## src/rtl/demultiplexor_1a6_16bits_reg.sv

```systemverilog
// Purpose: registered 1-to-6 demultiplexer; steers each input word to one of six lane holding registers by sel_i.
// Latency: one cycle from input transfer to out_valid_o[n]; lane can be consumed at the following edge.
// Backpressure: in_ready_o drops only when the addressed lane is full and its consumer is not taking it this cycle; invalid lanes always accept (and drop).
//
// Ports:
//   clk_i          single clock, rising edge
//   rst_n_i        asynchronous active-low reset, clears all state
//   in_i, sel_i    input word and destination lane (0..5 valid, 6/7 dropped)
//   in_valid_i     input word present
//   in_ready_o     input accepted this cycle (combinational from sel_i/out_ready_i)
//   out_a_o..out_f_o  lane holding registers
//   out_valid_o    per-lane "holds an undelivered word"
//   out_ready_i    per-lane consumer ready
//   drop_cnt_o     saturating count of words dropped for an invalid lane
//   clr_drop_i     synchronous clear of drop_cnt_o (wins over increment)
module demultiplexor_1a6_16bits_reg #(
    parameter int WIDTH  = 16,
    parameter int DROP_W = 8
) (
    input  logic              clk_i,
    input  logic              rst_n_i,
    input  logic [WIDTH-1:0]  in_i,
    input  logic [2:0]        sel_i,
    input  logic              in_valid_i,
    output logic              in_ready_o,
    output logic [WIDTH-1:0]  out_a_o,
    output logic [WIDTH-1:0]  out_b_o,
    output logic [WIDTH-1:0]  out_c_o,
    output logic [WIDTH-1:0]  out_d_o,
    output logic [WIDTH-1:0]  out_e_o,
    output logic [WIDTH-1:0]  out_f_o,
    output logic [5:0]        out_valid_o,
    input  logic [5:0]        out_ready_i,
    output logic [DROP_W-1:0] drop_cnt_o,
    input  logic              clr_drop_i
);

    localparam logic [2:0]        LAST_LANE = 3'd5;
    localparam logic [DROP_W-1:0] DROP_MAX  = {DROP_W{1'b1}};

    logic [WIDTH-1:0]  data_q [6];
    logic [WIDTH-1:0]  data_d [6];
    logic [5:0]        vld_q;
    logic [5:0]        vld_d;
    logic [DROP_W-1:0] drop_q;
    logic [DROP_W-1:0] drop_d;

    logic sel_bad;
    logic accept;
    logic load;
    logic drop;

    // Padded to 8 bits so sel_i can index them without an out-of-range read;
    // the padding entries are never used because sel_bad short-circuits them.
    logic [7:0] vld_ext;
    logic [7:0] rdy_ext;

    assign vld_ext = {2'b00, vld_q};
    assign rdy_ext = {2'b00, out_ready_i};

    assign sel_bad    = (sel_i > LAST_LANE);
    // A full lane can still accept when its consumer drains it in the same cycle.
    assign in_ready_o = sel_bad | ~vld_ext[sel_i] | rdy_ext[sel_i];
    assign accept     = in_valid_i & in_ready_o;
    assign load       = accept & ~sel_bad;
    assign drop       = accept &  sel_bad;

    always_comb begin
        for (int n = 0; n < 6; n++) begin
            data_d[n] = data_q[n];
            // Drain first, then a same-cycle load re-sets the valid bit: no bubble.
            vld_d[n]  = vld_q[n] & ~out_ready_i[n];
            if (load && (sel_i == 3'(n))) begin
                data_d[n] = in_i;
                vld_d[n]  = 1'b1;
            end
        end
    end

    always_comb begin
        drop_d = drop_q;
        if (clr_drop_i) begin
            drop_d = '0;
        end else if (drop && (drop_q != DROP_MAX)) begin
            drop_d = drop_q + 1'b1;
        end
    end

    always_ff @(posedge clk_i or negedge rst_n_i) begin
        if (!rst_n_i) begin
            for (int n = 0; n < 6; n++) begin
                data_q[n] <= '0;
            end
            vld_q  <= '0;
            drop_q <= '0;
        end else begin
            for (int n = 0; n < 6; n++) begin
                data_q[n] <= data_d[n];
            end
            vld_q  <= vld_d;
            drop_q <= drop_d;
        end
    end

    assign out_a_o     = data_q[0];
    assign out_b_o     = data_q[1];
    assign out_c_o     = data_q[2];
    assign out_d_o     = data_q[3];
    assign out_e_o     = data_q[4];
    assign out_f_o     = data_q[5];
    assign out_valid_o = vld_q;
    assign drop_cnt_o  = drop_q;

endmodule

```

## config.mk

```make
export PLATFORM = ihp-sg13g2
export DESIGN_NAME = demultiplexor_1a6_16bits_reg
export DESIGN_NICKNAME = d
export VERILOG_FILES = /design/src/rtl/demultiplexor_1a6_16bits_reg.sv
export SDC_FILE = /design/constraint.sdc
export NUM_CORES = 1
export LEC_CHECK = 0
export BUFFER_PORTS_ARGS = -buffer_cell sg13g2_buf_2
export CAP_MARGIN = 20
export CORE_UTILIZATION = 46
export CTS_CLUSTER_SIZE = 7
export DETAILED_ROUTE_END_ITERATION = 10
export PLACE_DENSITY_LB_ADDON = 0.25
export RECOVER_POWER = 100
export SLEW_MARGIN = 30
export SYNTH_ARGS = -nofsm -noshare
export SYNTH_HDL_FRONTEND = slang
export SYNTH_SLANG_ARGS = --single-unit
```

## constraint.sdc

```tcl
create_clock -name clk_i -period 1.1 [get_ports clk_i]
set_input_delay 0.22 -clock clk_i [delete_from_list [all_inputs] [get_ports clk_i]]
set_output_delay 0.22 -clock clk_i [all_outputs]
set_load 0.005 [all_outputs]
```

[Yosys cells after proc, flatten, opt, wreduce, memory -nomap -nowiden]
Cells that the tools add are included.
Word-level totals
  bits in registers: 110
  input port bits: 29
  output and inout port bits: 111
  word-level logic and storage cells: 57
Operators by class
  $add $sub $neg: 1
  order comparisons: 2
  equal/unequal tests: 6
  muxes and demuxes: 12
  bitwise operators: 19
  reduce and logical (&&, ||, !) cells: 9
Operators with widths (number)
  $mux 8: 2
  $and 1x1->1: 9
  $add 8x1->8 const B: 1
  $mux 1: 8
  $ne 8x8->1 const B: 1
  $not 1->1: 8
  $logic_and 1x1->1: 7
  $bmux 1 s3: 2
  $eq 3x2->1 const B: 2
  $eq 3x3->1 const B: 2
  $lt 3x4->1 const B: 1
  $eq 3x1->1 const B: 1
  $gt 3x3->1 const B: 1
  $logic_not 3->1: 1
  $or 1x1->1: 2
  $reduce_bool 2->1: 1

[Depth between registers and ports, before layout]
Gate-level depths: netlist of the first run.
  word-level depth: 10
  mapped depth: 6
  gate-level depth less buffers: 4

[Least setup slack after synthesis of the first run]
No wires, ideal clock.
  path kind: input port to flip-flop
  start: input port in_valid_i
  end: register data_q, in the netlist out_c_o[10]
  library setup time: 0.122 ns
  arrival time: 0.942 ns
  required time: 0.978 ns
  setup slack: 0.037 ns
  cell stages on the path: 5
  buffers on the path: 1
  cells stage by stage: nor2b_2 nand2_2 nor3_2 buf_8 mux2_1
On the way
  word-level cells in the longest chain between the ends: 3
Ends and longest elaborated chain
  start, declared: line 24  | input logic in_valid_i,
  $and 1x1->1: line 64  | assign accept = in_valid_i & in_ready_o;
  $and 1x1->1: line 65  | assign load = accept & ~sel_bad;
  $logic_and 1x1->1: line 73  | if (load && (sel_i == 3'(n))) begin
  end signal, assigned by index: line 98  | data_q[n] <= data_d[n];
  end, declared: line 41  | logic [WIDTH-1:0] data_q [6];
No other way between the ends.
A chain may end at the register's enable or synchronous reset.

[Worst setup path in the final report of the first run]
  start: register vld_q[1], in the netlist out_valid_o[1]
  end: output port in_ready_o
On the way
  word-level cells in the longest chain between the ends: 5
Ends and longest elaborated chain
  start, declared: line 43  | logic [5:0] vld_q;
  start signal, assigned: line 100  | vld_q <= vld_d;
  $bmux 1 s3: line 63  | assign in_ready_o = sel_bad | ~vld_ext[sel_i] | rdy_ext[sel_i];
  $mux 1 (implied by the code): line 63
  $not 1->1: line 63
  $or 1x1->1 (2 in series): line 63
  end, declared: line 25  | output logic in_ready_o,
No other way between the ends. The select of a mux whose other input is x is not followed.

==> summary.md, run 1 <==
| Metric | Value |
|---|---|
| Status | `finished, violations left` |
| Failing checks | `max-fanout violations, negative setup slack` |
| Reg power frac | `0.676` |
| N_diodes | `0` |
| Row count | `34` |
| CP peak stage delay | `220 ps` |
| Post-synth top area share | `0.678` |
| Worst VDD drop | `6.50 mV` |
| Via count | `2811` |
| Unrepaired setup endpoints after global routing | `true` |
| Post-layout util | `0.580` |
| Slowest cell on crit path | `mux4_1` |
| WP data arrival | `1040 ps` |
| Post-synthesis simple-gate area fraction | `0.0621` |
| CP startpoint | `out_valid_o[1]$_DFF_PN0_` |
| Setup crit start kind | `register` |
| Hold path start | `clr_drop_i` |
| Global route hottest layer | `Metal2` |
| Slew Viols, Final | `0` |
| #FFs+latches synth | `110` |
| Net Sw Frac | `0.169` |
| Largest net degree at the start of global routing | `17` |
| # port buffers | `139` |
| Reg2Reg Launch Point | `out_valid_o[3]$_DFF_PN0_` |
| PwrDens | `1010 nW/um^2` |
| Pint | `0.00819 W` |
| First-pass GRT wire length | `24600 um` |
| GRT Metal3 Usage | `0.133` |
| Mux cell area share after synthesis | `0.232` |
| GRT Metal4 Usage | `0` |
| Max-fanout violation count | `1` |
| Number of antenna violations at the first check in global routing | `0` |
| Post-Syn Area | `7950 sq um` |
| Most common cell after layout, fill and taps aside | `buf_1` |
| Max Fclk | `792 MHz` |
| Main combinational cell family by area after synthesis | `multiplexers` |
| Most frequent cells in the layout | `151 x buf_1, 109 x dfrbpq_1, 93 x mux2_1, 33 x buf_2, 18 x buf_8` |
| HPWL after detailed placement | `12400 um` |
| Overall power | `0.00985 W` |
| Psw | `0.00166 W` |
| Clock transition at path regs | `40 ps` |
| Netlist cell types | `23` |
| Post-cts hold buffer count | `0` |
| Setup CP Type | `register to output pin` |
| Total GRT Usage | `0.0804` |
| Iteration-0 DRC Markers | `83` |
| Register area share after synthesis | `0.678` |
| Synth-to-Final Area Change | `23.0%` |
| XOR/XNOR Fraction of Synth Area | `0` |
| IO Pins | `140` |
| Die Ht | `166 um` |
| PnR worst setup slack | `-163 ps` |
| Final nets | `512` |
| Placer Congestion | `0.530` |
| Initial Util | `0.472` |
| # Taps | `0` |
| CTS Buf Count | `17` |
| Die area | `27700 sq um` |
| Share of cells above drive strength 1 | `0.147` |
| WL per Instance | `33.3 um` |
| Worst-path cell chain | `nand2b_1, mux4_1, nor2_2, a21oi_2, buf_2` |
| HP Class | `input pin to register` |
| Gate power share | `0.118` |
| CTS root buf | `buf_4` |
| Max Cap Viol | `0` |
| DR pass1 iterations | `4` |
| Setup Skew | `4.02 ps` |
| Die X | `166 um` |
| Synth area leader | `dfrbpq_1` |
| Final Hold Vio Count | `0` |
| Metal2 Use GR | `0.196` |
| Via density | `5.82` |
| Top post-synthesis cells by area | `dfrbpq_1 68%, mux2_1 21%, mux2_2 1.5%, nor2_1 0.82%, buf_2 0.80%` |
| Cells after Synth | `285` |
| Clock Tree Buf Depth | `2` |
| Post-layout min period | `1260 ps` |
| Actual slew at the worst max-slew pin | `311 ps` |
| Remaining DRCs | `0` |
| Endpoints failing setup | `1` |
| Hold slack | `68.7 ps` |
| Vias in the first global route | `3244` |
| Slew Limit Headroom | `0.876` |
| Clk pwr share | `0.206` |
| Leak | `501 nW` |
| CTS tree | `built` |
| GR Overflow Total | `0` |
| Worst-Skew Late Latency | `340 ps` |
| Compound-Gate Fraction of Synth Area | `0.00685` |
| Critical-path maximum fanout | `2` |
| Synth warnings | `1` |
| Fin crit share | `1.15` |
| Core box area | `16800 sq um` |
| Setup TNS after final layout | `-163 ps` |
| Synth Net Count | `314` |
| Routed WL | `16100 um` |
| Max H-tree Level | `4` |
| Worst setup EP type | `output pin` |
| Remaining antenna violation count | `0` |
| Synth Area per Inst | `27.9 sq um` |
| Clock Sinks | `110` |
| WP data required | `880 ps` |
| R2R Setup Slk | `20 ps` |
routing by layer:
| metal | vias to the layer above | share of wire | wire length [um] |
|---|---|---|---|
| Metal5 | - | 0 | 0 |
| Metal4 | 0 | 0.0035 | 57 |
| Metal3 | 12 | 0.47 | 7550 |
| Metal2 | 1303 | 0.53 | 8480 |
| Metal1 | 1496 | - | - |
power groups by stage:
stage,combinational [W],clock [W],sequential [W]
global route,0.00130,0.00221,0.00673
detailed placement,0.00137,0,0.00673
CTS,0.00137,0.00207,0.00668
global placement,0.00134,0,0.00673
finish,0.00117,0.00203,0.00666
floorplan,0.000474,0,0.00668
critical path: cells and delay by family, from the launching register on:
| kind | cells | cell delay (ps) |
|---|---|---|
| mux | 1 | 220 |
| simple gates | 2 | 160 |
| compound gates | 1 | 40 |
| buf+inv | 1 | 90 |
| flops | 1 | 190 |
cell type report:
cell class	instances	area (sq um)
clock buffer	17	392
clock inverter	2	10.9
fill	893	7070
inverter	6	32.7
multi-input combinational	158	2410
sequential	110	5390
timing repair buffer	190	1530
cells by family (layout without fill, tap and decap cells):
kind of cell | after synthesis | count (layout)
compound gates | 6 | 6
flops | 110 | 110
buf+inv | 17 | 215
simple gates | 52 | 52
mux | 100 | 100
synthesized netlist by cell type:
cell / n
mux2_1: 93
nor3_1: 5
a21oi_1: 5
o21ai_1: 1
mux4_1: 1
nand2b_1: 6
nand2_1: 8
buf_4: 3
nor2b_2: 1
nor3_2: 1
nand4_1: 4
dfrbpq_1: 110
and4_1: 4
and3_2: 1
mux2_2: 6
nand2_2: 1
buf_8: 1
buf_2: 7
nand3_1: 4
nor2b_1: 6
inv_1: 6
and3_1: 2
nor2_1: 9
timing repair:
action	CTS	global route
resized for setup	2	5
setup endpoints to repair	1	1
endpoints found under the hold margin	0	0
setup buffers	3	3
pin swaps	0	0
flip-flops by register name, summed over array words and instances (netlist names):
signal       flops
out_e_o         16
out_a_o         16
out_c_o         16
out_b_o         16
out_valid_o      6
out_d_o         16
out_f_o         16
drop_cnt_o       8
metrics by stage:
stage / setup slack, ps / instance area, sq um / std cells
detailed placement: -42.4 / 9610 / 458
CTS: -171 / 10000 / 480
global route: -229 / 9770 / 483
finish: -163 / 9770 / 483
global placement: -31.1 / 9610 / 458
floorplan: 36.6 / 7950 / 285
worst paths after layout:
kind / end / depth (start not counted)
min in group asynchronous: out_e_o[11]$_DFFE_PN0P_ / 2
hold / removal: drop_cnt_o[4]$_DFFE_PN0P_ / 2
setup reg to reg: out_d_o[8]$_DFFE_PN0P_ / 6
setup / recovery: in_ready_o / 5
hold reg to reg: out_valid_o[5]$_DFF_PN0_ / 2
max in group asynchronous: out_d_o[3]$_DFFE_PN0P_ / 3
Power figures use the tool's default switching activity.
==> inputs of run 2 (changes only) <==
--- a/config.mk
+++ b/config.mk
@@ -5,6 +5,7 @@
 export SDC_FILE = /design/constraint.sdc
 export NUM_CORES = 1
 export LEC_CHECK = 0
+export ABC_AREA = 1
 export BUFFER_PORTS_ARGS = -buffer_cell sg13g2_buf_2
 export CAP_MARGIN = 20
 export CORE_UTILIZATION = 46
==> run 2 against run 1 <==
Against the previous run: the flow still finishes with violations (max-fanout violations, negative setup slack); power up 5.3%; routed wire length up 20%; non-clock buffer count is 69 higher; clock power is 8% higher; cell count increased by 40%; cell area grew 14%; clock skew down 0.56 ps; sequential power up 2%; hold slack worse by 38 ps; maximum frequency shrank 5.2%; flip-flop and latch count did not move; combinational power grew 20%.
==> summary.md, run 2 <==
| Metric | Value |
|---|---|
| Clock transition at path regs | `40 ps (about the same)` |
| WP data arrival | `1550 ps (+510 ps)` |
| Most frequent cells in the layout | `208 x buf_1, 106 x dfrbpq_1, 77 x nand2_1, 64 x mux2_1, 45 x nand3_1` |
| Iteration-0 DRC Markers | `217 (+160%)` |
| HP Class | `input pin to register` |
| Netlist cell types | `18 (-22%)` |
| #FFs+latches synth | `110 (unchanged)` |
| HPWL after detailed placement | `14200 um (+15%)` |
| Die area | `29100 sq um (+5.0%)` |
| Synth warnings | `1 (unchanged)` |
| Slew Limit Headroom | `0.897 (+0.0212)` |
| Post-route cell area | `11100 sq um (+14%)` |
| Clock Sinks | `110 (unchanged)` |
| Post-layout min period | `1330 ps (+69.6 ps)` |
| Top-count cell post-synth | `dfrbpq_1` |
| Hold slack | `30.5 ps (-38.2 ps)` |
| DR pass1 iterations | `4 (unchanged)` |
| Remaining DRCs | `0 (unchanged)` |
| Setup Skew | `3.46 ps (-0.557 ps)` |
| Core box area | `17800 sq um (+6.0%)` |
| Reg power frac | `0.653 (-0.023)` |
| Worst VDD drop | `22.9 mV (+250%)` |
| PwrDens | `934 nW/um^2 (-7.4%)` |
| Total GRT Usage | `0.0894 (+0.00903)` |
| Setup CP Type | `register to register` |
| Synth Area per Inst | `21.1 sq um (-24%)` |
| First-pass GRT wire length | `28600 um (+17%)` |
| Cells after Synth | `401 (+41%)` |
| CTS root buf | `buf_4` |
| Post-Syn Area | `8450 sq um (+6.3%)` |
| Ys flop type | `dfrbpq_1` |
| Reg2Reg Launch Point | `out_valid_o[2]$_DFF_PN0_` |
| Worst setup EP type | `register` |
| Final Hold Vio Count | `0 (unchanged)` |
| Initial Util | `0.473 (+0.00154)` |
| Row count | `35 (+2.9%)` |
| Max Cap Viol | `0 (unchanged)` |
| Critical-path maximum fanout | `6 (+4)` |
| # Taps | `0 (unchanged)` |
| Fin crit share | `1.21 (+0.0633)` |
| Routed WL | `19400 um (+20%)` |
| Slew Viols, Final | `0 (unchanged)` |
| Register area share after synthesis | `0.638 (-0.0402)` |
| Post-route insts no fill | `675 (+40%)` |
| Via count | `3744 (+33%)` |
| Setup crit start kind | `register` |
| Top post-synthesis cells by area | `dfrbpq_1 64%, mux2_1 14%, nand2_1 8.0%, nand3_1 4.8%, inv_1 1.4%` |
| Hold path start | `out_ready_i[4]` |
| Psw | `0.00190 W (+14%)` |
| Worst-path cell chain | `inv_2, nor2_2, nor2_2, nand2_2, nand2_2, buf_2, nand2_2, nand2_2, buf_2, buf_8, nand2_2, nor2_2, buf_8, nand3_1, nand2_1` |
| Most common cell after layout, fill and taps aside | `buf_1` |
| Leak | `485 nW (-3.2%)` |
| CP startpoint | `out_valid_o[2]$_DFF_PN0_` |
| Final nets | `691 (+35%)` |
| Die X | `171 um (+2.4%)` |
| Gate power share | `0.134 (+0.016)` |
| GR Overflow Total | `0 (unchanged)` |
| Synth-to-Final Area Change | `31.5%` |
| Vias in the first global route | `4013 (+24%)` |
| Placer Congestion | `0.523 (-1.3%)` |
| Failing checks | `max-fanout violations, negative setup slack` |
| Via density | `5.55 (-4.7%)` |
| Inst Count DP | `603 (+32%)` |
| Post-place instance area | `10400 sq um (+8.4%)` |
| Clk pwr share | `0.212 (+0.006)` |
| # port buffers | `139 (unchanged)` |
| Max Fclk | `751 MHz (-5.2%)` |
| Clock Tree Buf Depth | `2 (unchanged)` |
| Pint | `0.00847 W (+3.5%)` |
| WL per Instance | `28.7 um (-14%)` |
| Number of antenna violations at the first check in global routing | `0 (unchanged)` |
| Status | `finished, violations left` |
| Synth area leader | `dfrbpq_1` |
| Unrepaired setup endpoints after global routing | `true` |
| CP peak stage delay | `190 ps (-30 ps)` |
| Max-fanout violation count | `1 (unchanged)` |
| Remaining antenna violation count | `0 (unchanged)` |
| IO Pins | `140 (unchanged)` |
| PnR worst setup slack | `-232 ps (-69.6 ps)` |
| CTS Buf Count | `17 (unchanged)` |
| CTS tree | `built` |
| Post-layout util | `0.622 (+0.0423)` |
| Synth Net Count | `430 (+37%)` |
| Commonest cells in the netlist | `110 x dfrbpq_1, 93 x nand2_1, 64 x mux2_1` |
| Worst-Skew Late Latency | `330 ps (about the same)` |
| Slowest cell on crit path | `dfrbpq_1` |
| Actual slew at the worst max-slew pin | `258 ps (-53.1 ps)` |
| Post-synth top area share | `0.638 (-0.0402)` |
| Largest net degree at the start of global routing | `17 (unchanged)` |
| Endpoints failing setup | `111 (+110)` |
| WP data required | `1320 ps (+440 ps)` |
| Share of cells above drive strength 1 | `0.188 (+0.0412)` |
| Crit path top cell by count | `nand2_2` |
| Net Sw Frac | `0.183 (+0.0142)` |
| Die Ht | `171 um (+2.4%)` |
| N_diodes | `0 (unchanged)` |
| Max H-tree Level | `4 (unchanged)` |
==> run 2: cell count changes in the layout (fill, tap and decap cells not counted), sizes merged, moves of 6 or more <==
| cell | change |
|---|---|
| nor2b | -6 |
| nand3 | +41 |
| nor2 | +15 |
| buf | +82 |
| nand2b | -6 |
| nand2 | +87 |
| mux2 | -35 |
| inv | +17 |
| nor3 | +6 |
==> run 2: path summary, 6_finish.rpt <==
kind / endpoint / cells past startpoint / slack (ps)
worst max-delay path: out_f_o[4]$_DFFE_PN0P_ / 15 / -230
worst min-delay path: out_valid_o[4]$_DFF_PN0_ / 2 / 30
worst max register to register: out_f_o[4]$_DFFE_PN0P_ / 15 / -230
worst min register to register: out_f_o[11]$_DFFE_PN0P_ / 2 / 290
max in group asynchronous: out_f_o[13]$_DFFE_PN0P_ / 3 / 300
min in group asynchronous: out_b_o[9]$_DFFE_PN0P_ / 1 / 230
==> run 2: layout make-up <==
cell class,instances,area (sq um)
inverter,23,152
multi-input combinational,251,2790
clock inverter,2,10.9
fill,949,6740
clock buffer,30,486
timing repair buffer,259,2280
sequential,110,5400
==> run 2: worst max-delay path: cells and delay by family (launching register included) <==
kind,cells,cell delay (ps)
simple gates,10,630
flops,1,190
buf+inv,5,390
==> run 2: cells by family (layout without fill, tap and decap cells) <==
kind of cell           count (synthesis)  count (layout)  share of synthesized area
and+or+nand+nor                      181             181                      0.175
DFF                                  110             110                      0.638
muxes                                 64              64                      0.137
buffers and inverters                 40             314                     0.0434
AOI/OAI and AO/OA                      6               6                    0.00644
==> run 2: repair_timing <==
action                                  CTS  global route
hold buffers                              0             0
setup buffers                            60            13
pin swaps                                14            11
resized for setup                        20            24
endpoints found under the setup margin  107           111
==> run 2: metal layers <==
metal | wire [um] | global-route usage | up-vias | share of wire
Metal1 | - | - | 1954 | -
Metal2 | 11100 | 0.239 | 1732 | 0.57
Metal3 | 7800 | 0.130 | 58 | 0.40
Metal4 | 437 | 0.00125 | 0 | 0.023
Metal5 | 0 | 0 | - | 0
==> run 2: per-stage QoR <==
step,setup WS (ps),power (W),TNS [ps]
floorplan,-253,0.00733,-15420
global placement,-316,0.00835,-28330
detailed placement,-359,0.00839,-33770
CTS,-210,0.0106,-13050
global route,-320,0.0108,-24050
finish,-232,0.0104,-16250
==> run 2: power groups by stage <==
stage / Combinational (W) / Clock (W) / Sequential, W
final: 0.00140 / 0.00220 / 0.00678
after global routing: 0.00155 / 0.00240 / 0.00684
after detailed placement: 0.00155 / 0 / 0.00684
after global placement: 0.00152 / 0 / 0.00683
after floorplan: 0.000536 / 0 / 0.00680
after CTS: 0.00160 / 0.00225 / 0.00679
==> inputs of run 3 (changes only) <==
==> constraint.sdc (replaced) <==
create_clock -name clk_i -period 1.1 [get_ports clk_i]
set_input_delay 0.22 -clock clk_i [delete_from_list [all_inputs] [get_ports clk_i]]
set_output_delay 0.22 -clock clk_i [all_outputs]
set_load 0.1 [all_outputs]
==> run 3 against run 2 <==
Against the previous run: the run still ends with max-fanout violations, negative setup slack unresolved; sequential power about the same; first-iteration DRC count decreased by 18%; worst setup slack got worse by 23 ps; maximum frequency decreased by 1.7%; critical path depth unchanged; utilization increased by 1.6 points; flip-flop and latch count unchanged; critical path type unchanged; power increased by 30%; die area unchanged; register-to-register slack got worse by 20 ps.
==> summary.md, run 3 (synthesis gave the netlist of run 2 again) <==
| Metric | Value |
|---|---|
| WP buf/inv | `6 (+1)` |
| Max Fclk | `738 MHz (-1.7%)` |
| Via count | `3675 (-1.8%)` |
| Via density | `5.56 (+0.24%)` |
| Die X | `171 um (unchanged)` |
| CP startpoint | `out_valid_o[2]$_DFF_PN0_` |
| Failing checks | `max-fanout violations, negative setup slack` |
| Number of antenna violations at the first check in global routing | `0 (unchanged)` |
| CTS Buf Count | `17 (unchanged)` |
| Placer Congestion | `0.495 (-5.3%)` |
| CP peak stage delay | `200 ps (about the same)` |
| Endpoints failing setup | `111 (unchanged)` |
| Die area | `29100 sq um (unchanged)` |
| Row count | `35 (unchanged)` |
| Final nets | `677 (-2.0%)` |
| # port buffers | `139 (unchanged)` |
| Setup CP Type | `register to register` |
| IO Pins | `140 (unchanged)` |
| Largest net degree at the start of global routing | `17 (unchanged)` |
| Most frequent cells in the layout | `136 x buf_2, 106 x dfrbpq_1, 85 x buf_1, 76 x nand2_1, 64 x mux2_1` |
| Critical-path maximum fanout | `4 (-2)` |
| Remaining antenna violation count | `0 (unchanged)` |
| Worst VDD drop | `15.8 mV (-31%)` |
| PnR worst setup slack | `-255 ps (-22.6 ps)` |
| Core box area | `17800 sq um (unchanged)` |
| Die Ht | `171 um (unchanged)` |
| Status | `finished, violations left` |
| # Taps | `0 (unchanged)` |
| Crit path top cell by count | `nand2_2` |
| Vias in the first global route | `3998 (-0.37%)` |
| Actual slew at the worst max-slew pin | `244 ps (-13.8 ps)` |
| Synth-to-Final Area Change | `34.8%` |
| Setup crit start kind | `register` |
| Share of cells above drive strength 1 | `0.359 (+0.170)` |
| PwrDens | `1190 nW/um^2 (+27%)` |
| Unrepaired setup endpoints after global routing | `true` |
| Worst-path cell chain | `inv_2, nor2_1, nor2_2, nand2_2, nand2_2, buf_1, nand2_2, nand2_2, buf_1, buf_8, nand4_1, buf_4, buf_8, nand2_1, nand2_1` |
| Clock transition at path regs | `40 ps (about the same)` |
| WP data required | `1320 ps (about the same)` |
| First-pass GRT wire length | `28600 um (about the same)` |
| Clock Sinks | `110 (unchanged)` |
| DR pass1 iterations | `6 (+2)` |
| Leak | `493 nW (+1.6%)` |
| Most common cell after layout, fill and taps aside | `buf_2` |
| Max Cap Viol | `0 (unchanged)` |
| CP delay by family, top | `simple AND/OR/NAND/NOR gates` |
| Slowest cell on crit path | `dfrbpq_2` |
| Hold path start | `out_ready_i[2]` |
| Clock Tree Buf Depth | `2 (unchanged)` |
| Iteration-0 DRC Markers | `177 (-18%)` |
| Reg2Reg Launch Point | `out_valid_o[2]$_DFF_PN0_` |
| N_diodes | `0 (unchanged)` |
| Remaining DRCs | `0 (unchanged)` |
| HPWL after detailed placement | `14600 um (+2.4%)` |
| Setup Skew | `3.84 ps (+0.386 ps)` |
| CTS tree | `built` |
| Worst-Skew Late Latency | `340 ps (about the same)` |
| Max-fanout violation count | `1 (unchanged)` |
| Final Hold Vio Count | `0 (unchanged)` |
| GR Overflow Total | `0 (unchanged)` |
| Routed WL | `19000 um (-1.7%)` |
| Total GRT Usage | `0.0884 (-0.000996)` |
| HP Class | `input pin to register` |
| Post-route insts no fill | `661 (-2.1%)` |
| WP data arrival | `1570 ps (+20 ps)` |
| Initial Util | `0.473 (unchanged)` |
| Post-place instance area | `10500 sq um (+0.73%)` |
| Post-layout min period | `1350 ps (+22.6 ps)` |
| Post-route cell area | `11400 sq um (+2.5%)` |
| Inst Count DP | `612 (+1.5%)` |
| Worst setup EP type | `register` |
| WL per Instance | `28.8 um (+0.35%)` |
| Setup TNS after final layout | `-17420 ps (-1180 ps)` |
| Fin crit share | `1.23 (+0.0206)` |
| Slew Viols, Final | `0 (unchanged)` |
| Max H-tree Level | `4 (unchanged)` |
| CTS root buf | `buf_4` |
| Slew Limit Headroom | `0.903 (+0.00551)` |
run 3: cell types whose count changed in the layout (fill, tap and decap cells not counted):
cell / delta
buf_1: -123
buf_2: +95
buf_8: +8
buf_4: +5
inv_1: -2
inv_4: +2
nor2_1: +2
nor2_2: -2
buf_16: +1
nand2_1: -1
nand2_2: +1
run 3: per-stage QoR:
| step | worst slack, ps | hold slack [ps] | util | power, W |
|---|---|---|---|---|
| after floorplan | -342 | 294 | - | 0.0103 |
| after global placement | -284 | 285 | 0.588 | 0.0113 |
| final | -255 | 41.9 | 0.638 | 0.0135 |
| after CTS | -273 | 18.1 | 0.629 | 0.0136 |
| after global routing | -336 | 3.01 | 0.638 | 0.0139 |
| after detailed placement | -345 | 282 | 0.588 | 0.0113 |
run 3: power breakdown:
group | total, W | internal (W) | switching, W
Combinational | 0.00451 | 0.000968 | 0.00354
Sequential | 0.00680 | 0.00649 | 0.000308
Clock | 0.00221 | 0.00124 | 0.000975
Total | 0.0135 | 0.00869 | 0.00483
run 3: path summary, 6_finish.rpt:
path                       slack [ps]  depth (start not counted)                       end
hold reg to reg                   300                          2   out_e_o[11]$_DFFE_PN0P_
max in group asynchronous         290                          3   out_e_o[11]$_DFFE_PN0P_
setup reg to reg                 -250                         15    out_e_o[9]$_DFFE_PN0P_
setup / recovery                 -250                         15    out_e_o[9]$_DFFE_PN0P_
hold / removal                     40                          2  out_valid_o[2]$_DFF_PN0_
min in group asynchronous         250                          1   out_f_o[11]$_DFFE_PN0P_
run 3: layout make-up:
cell class,count,area [sq um]
repair buffers,245,2550
inverters,23,163
flip-flops and latches,110,5400
multi-input cells,251,2780
clock buffers,30,486
clock inverters,2,10.9
fillers,863,6460
run 3: timing repair:
action,4_1_cts,5_1_grt
setup buffers,30,8
hold buffers,0,0
setup endpoints to repair,107,116
hold endpoints to repair,0,0
pin swaps,6,3
gates resized for setup,25,23
run 3: layer usage:
metal / wire [um] / track usage / share of wire / vias to the layer above
Metal5: 0 / 0 / 0 / -
Metal4: 329 / 0.000470 / 0.017 / 0
Metal2: 10800 / 0.230 / 0.57 / 1681
Metal3: 7860 / 0.134 / 0.41 / 62
Metal1: - / - / - / 1932
run 3: worst register-to-register path, stage by stage, from the launching register on:
cell and delay [ps]:
dfrbpq_2 200, inv_2 40, nor2_1 40, nor2_2 60, nand2_2 50, nand2_2 40
buf_1 70, nand2_2 50, nand2_2 50, buf_1 90, buf_8 80, nand4_1 150
buf_4 140, buf_8 80, nand2_1 40, nand2_1 60
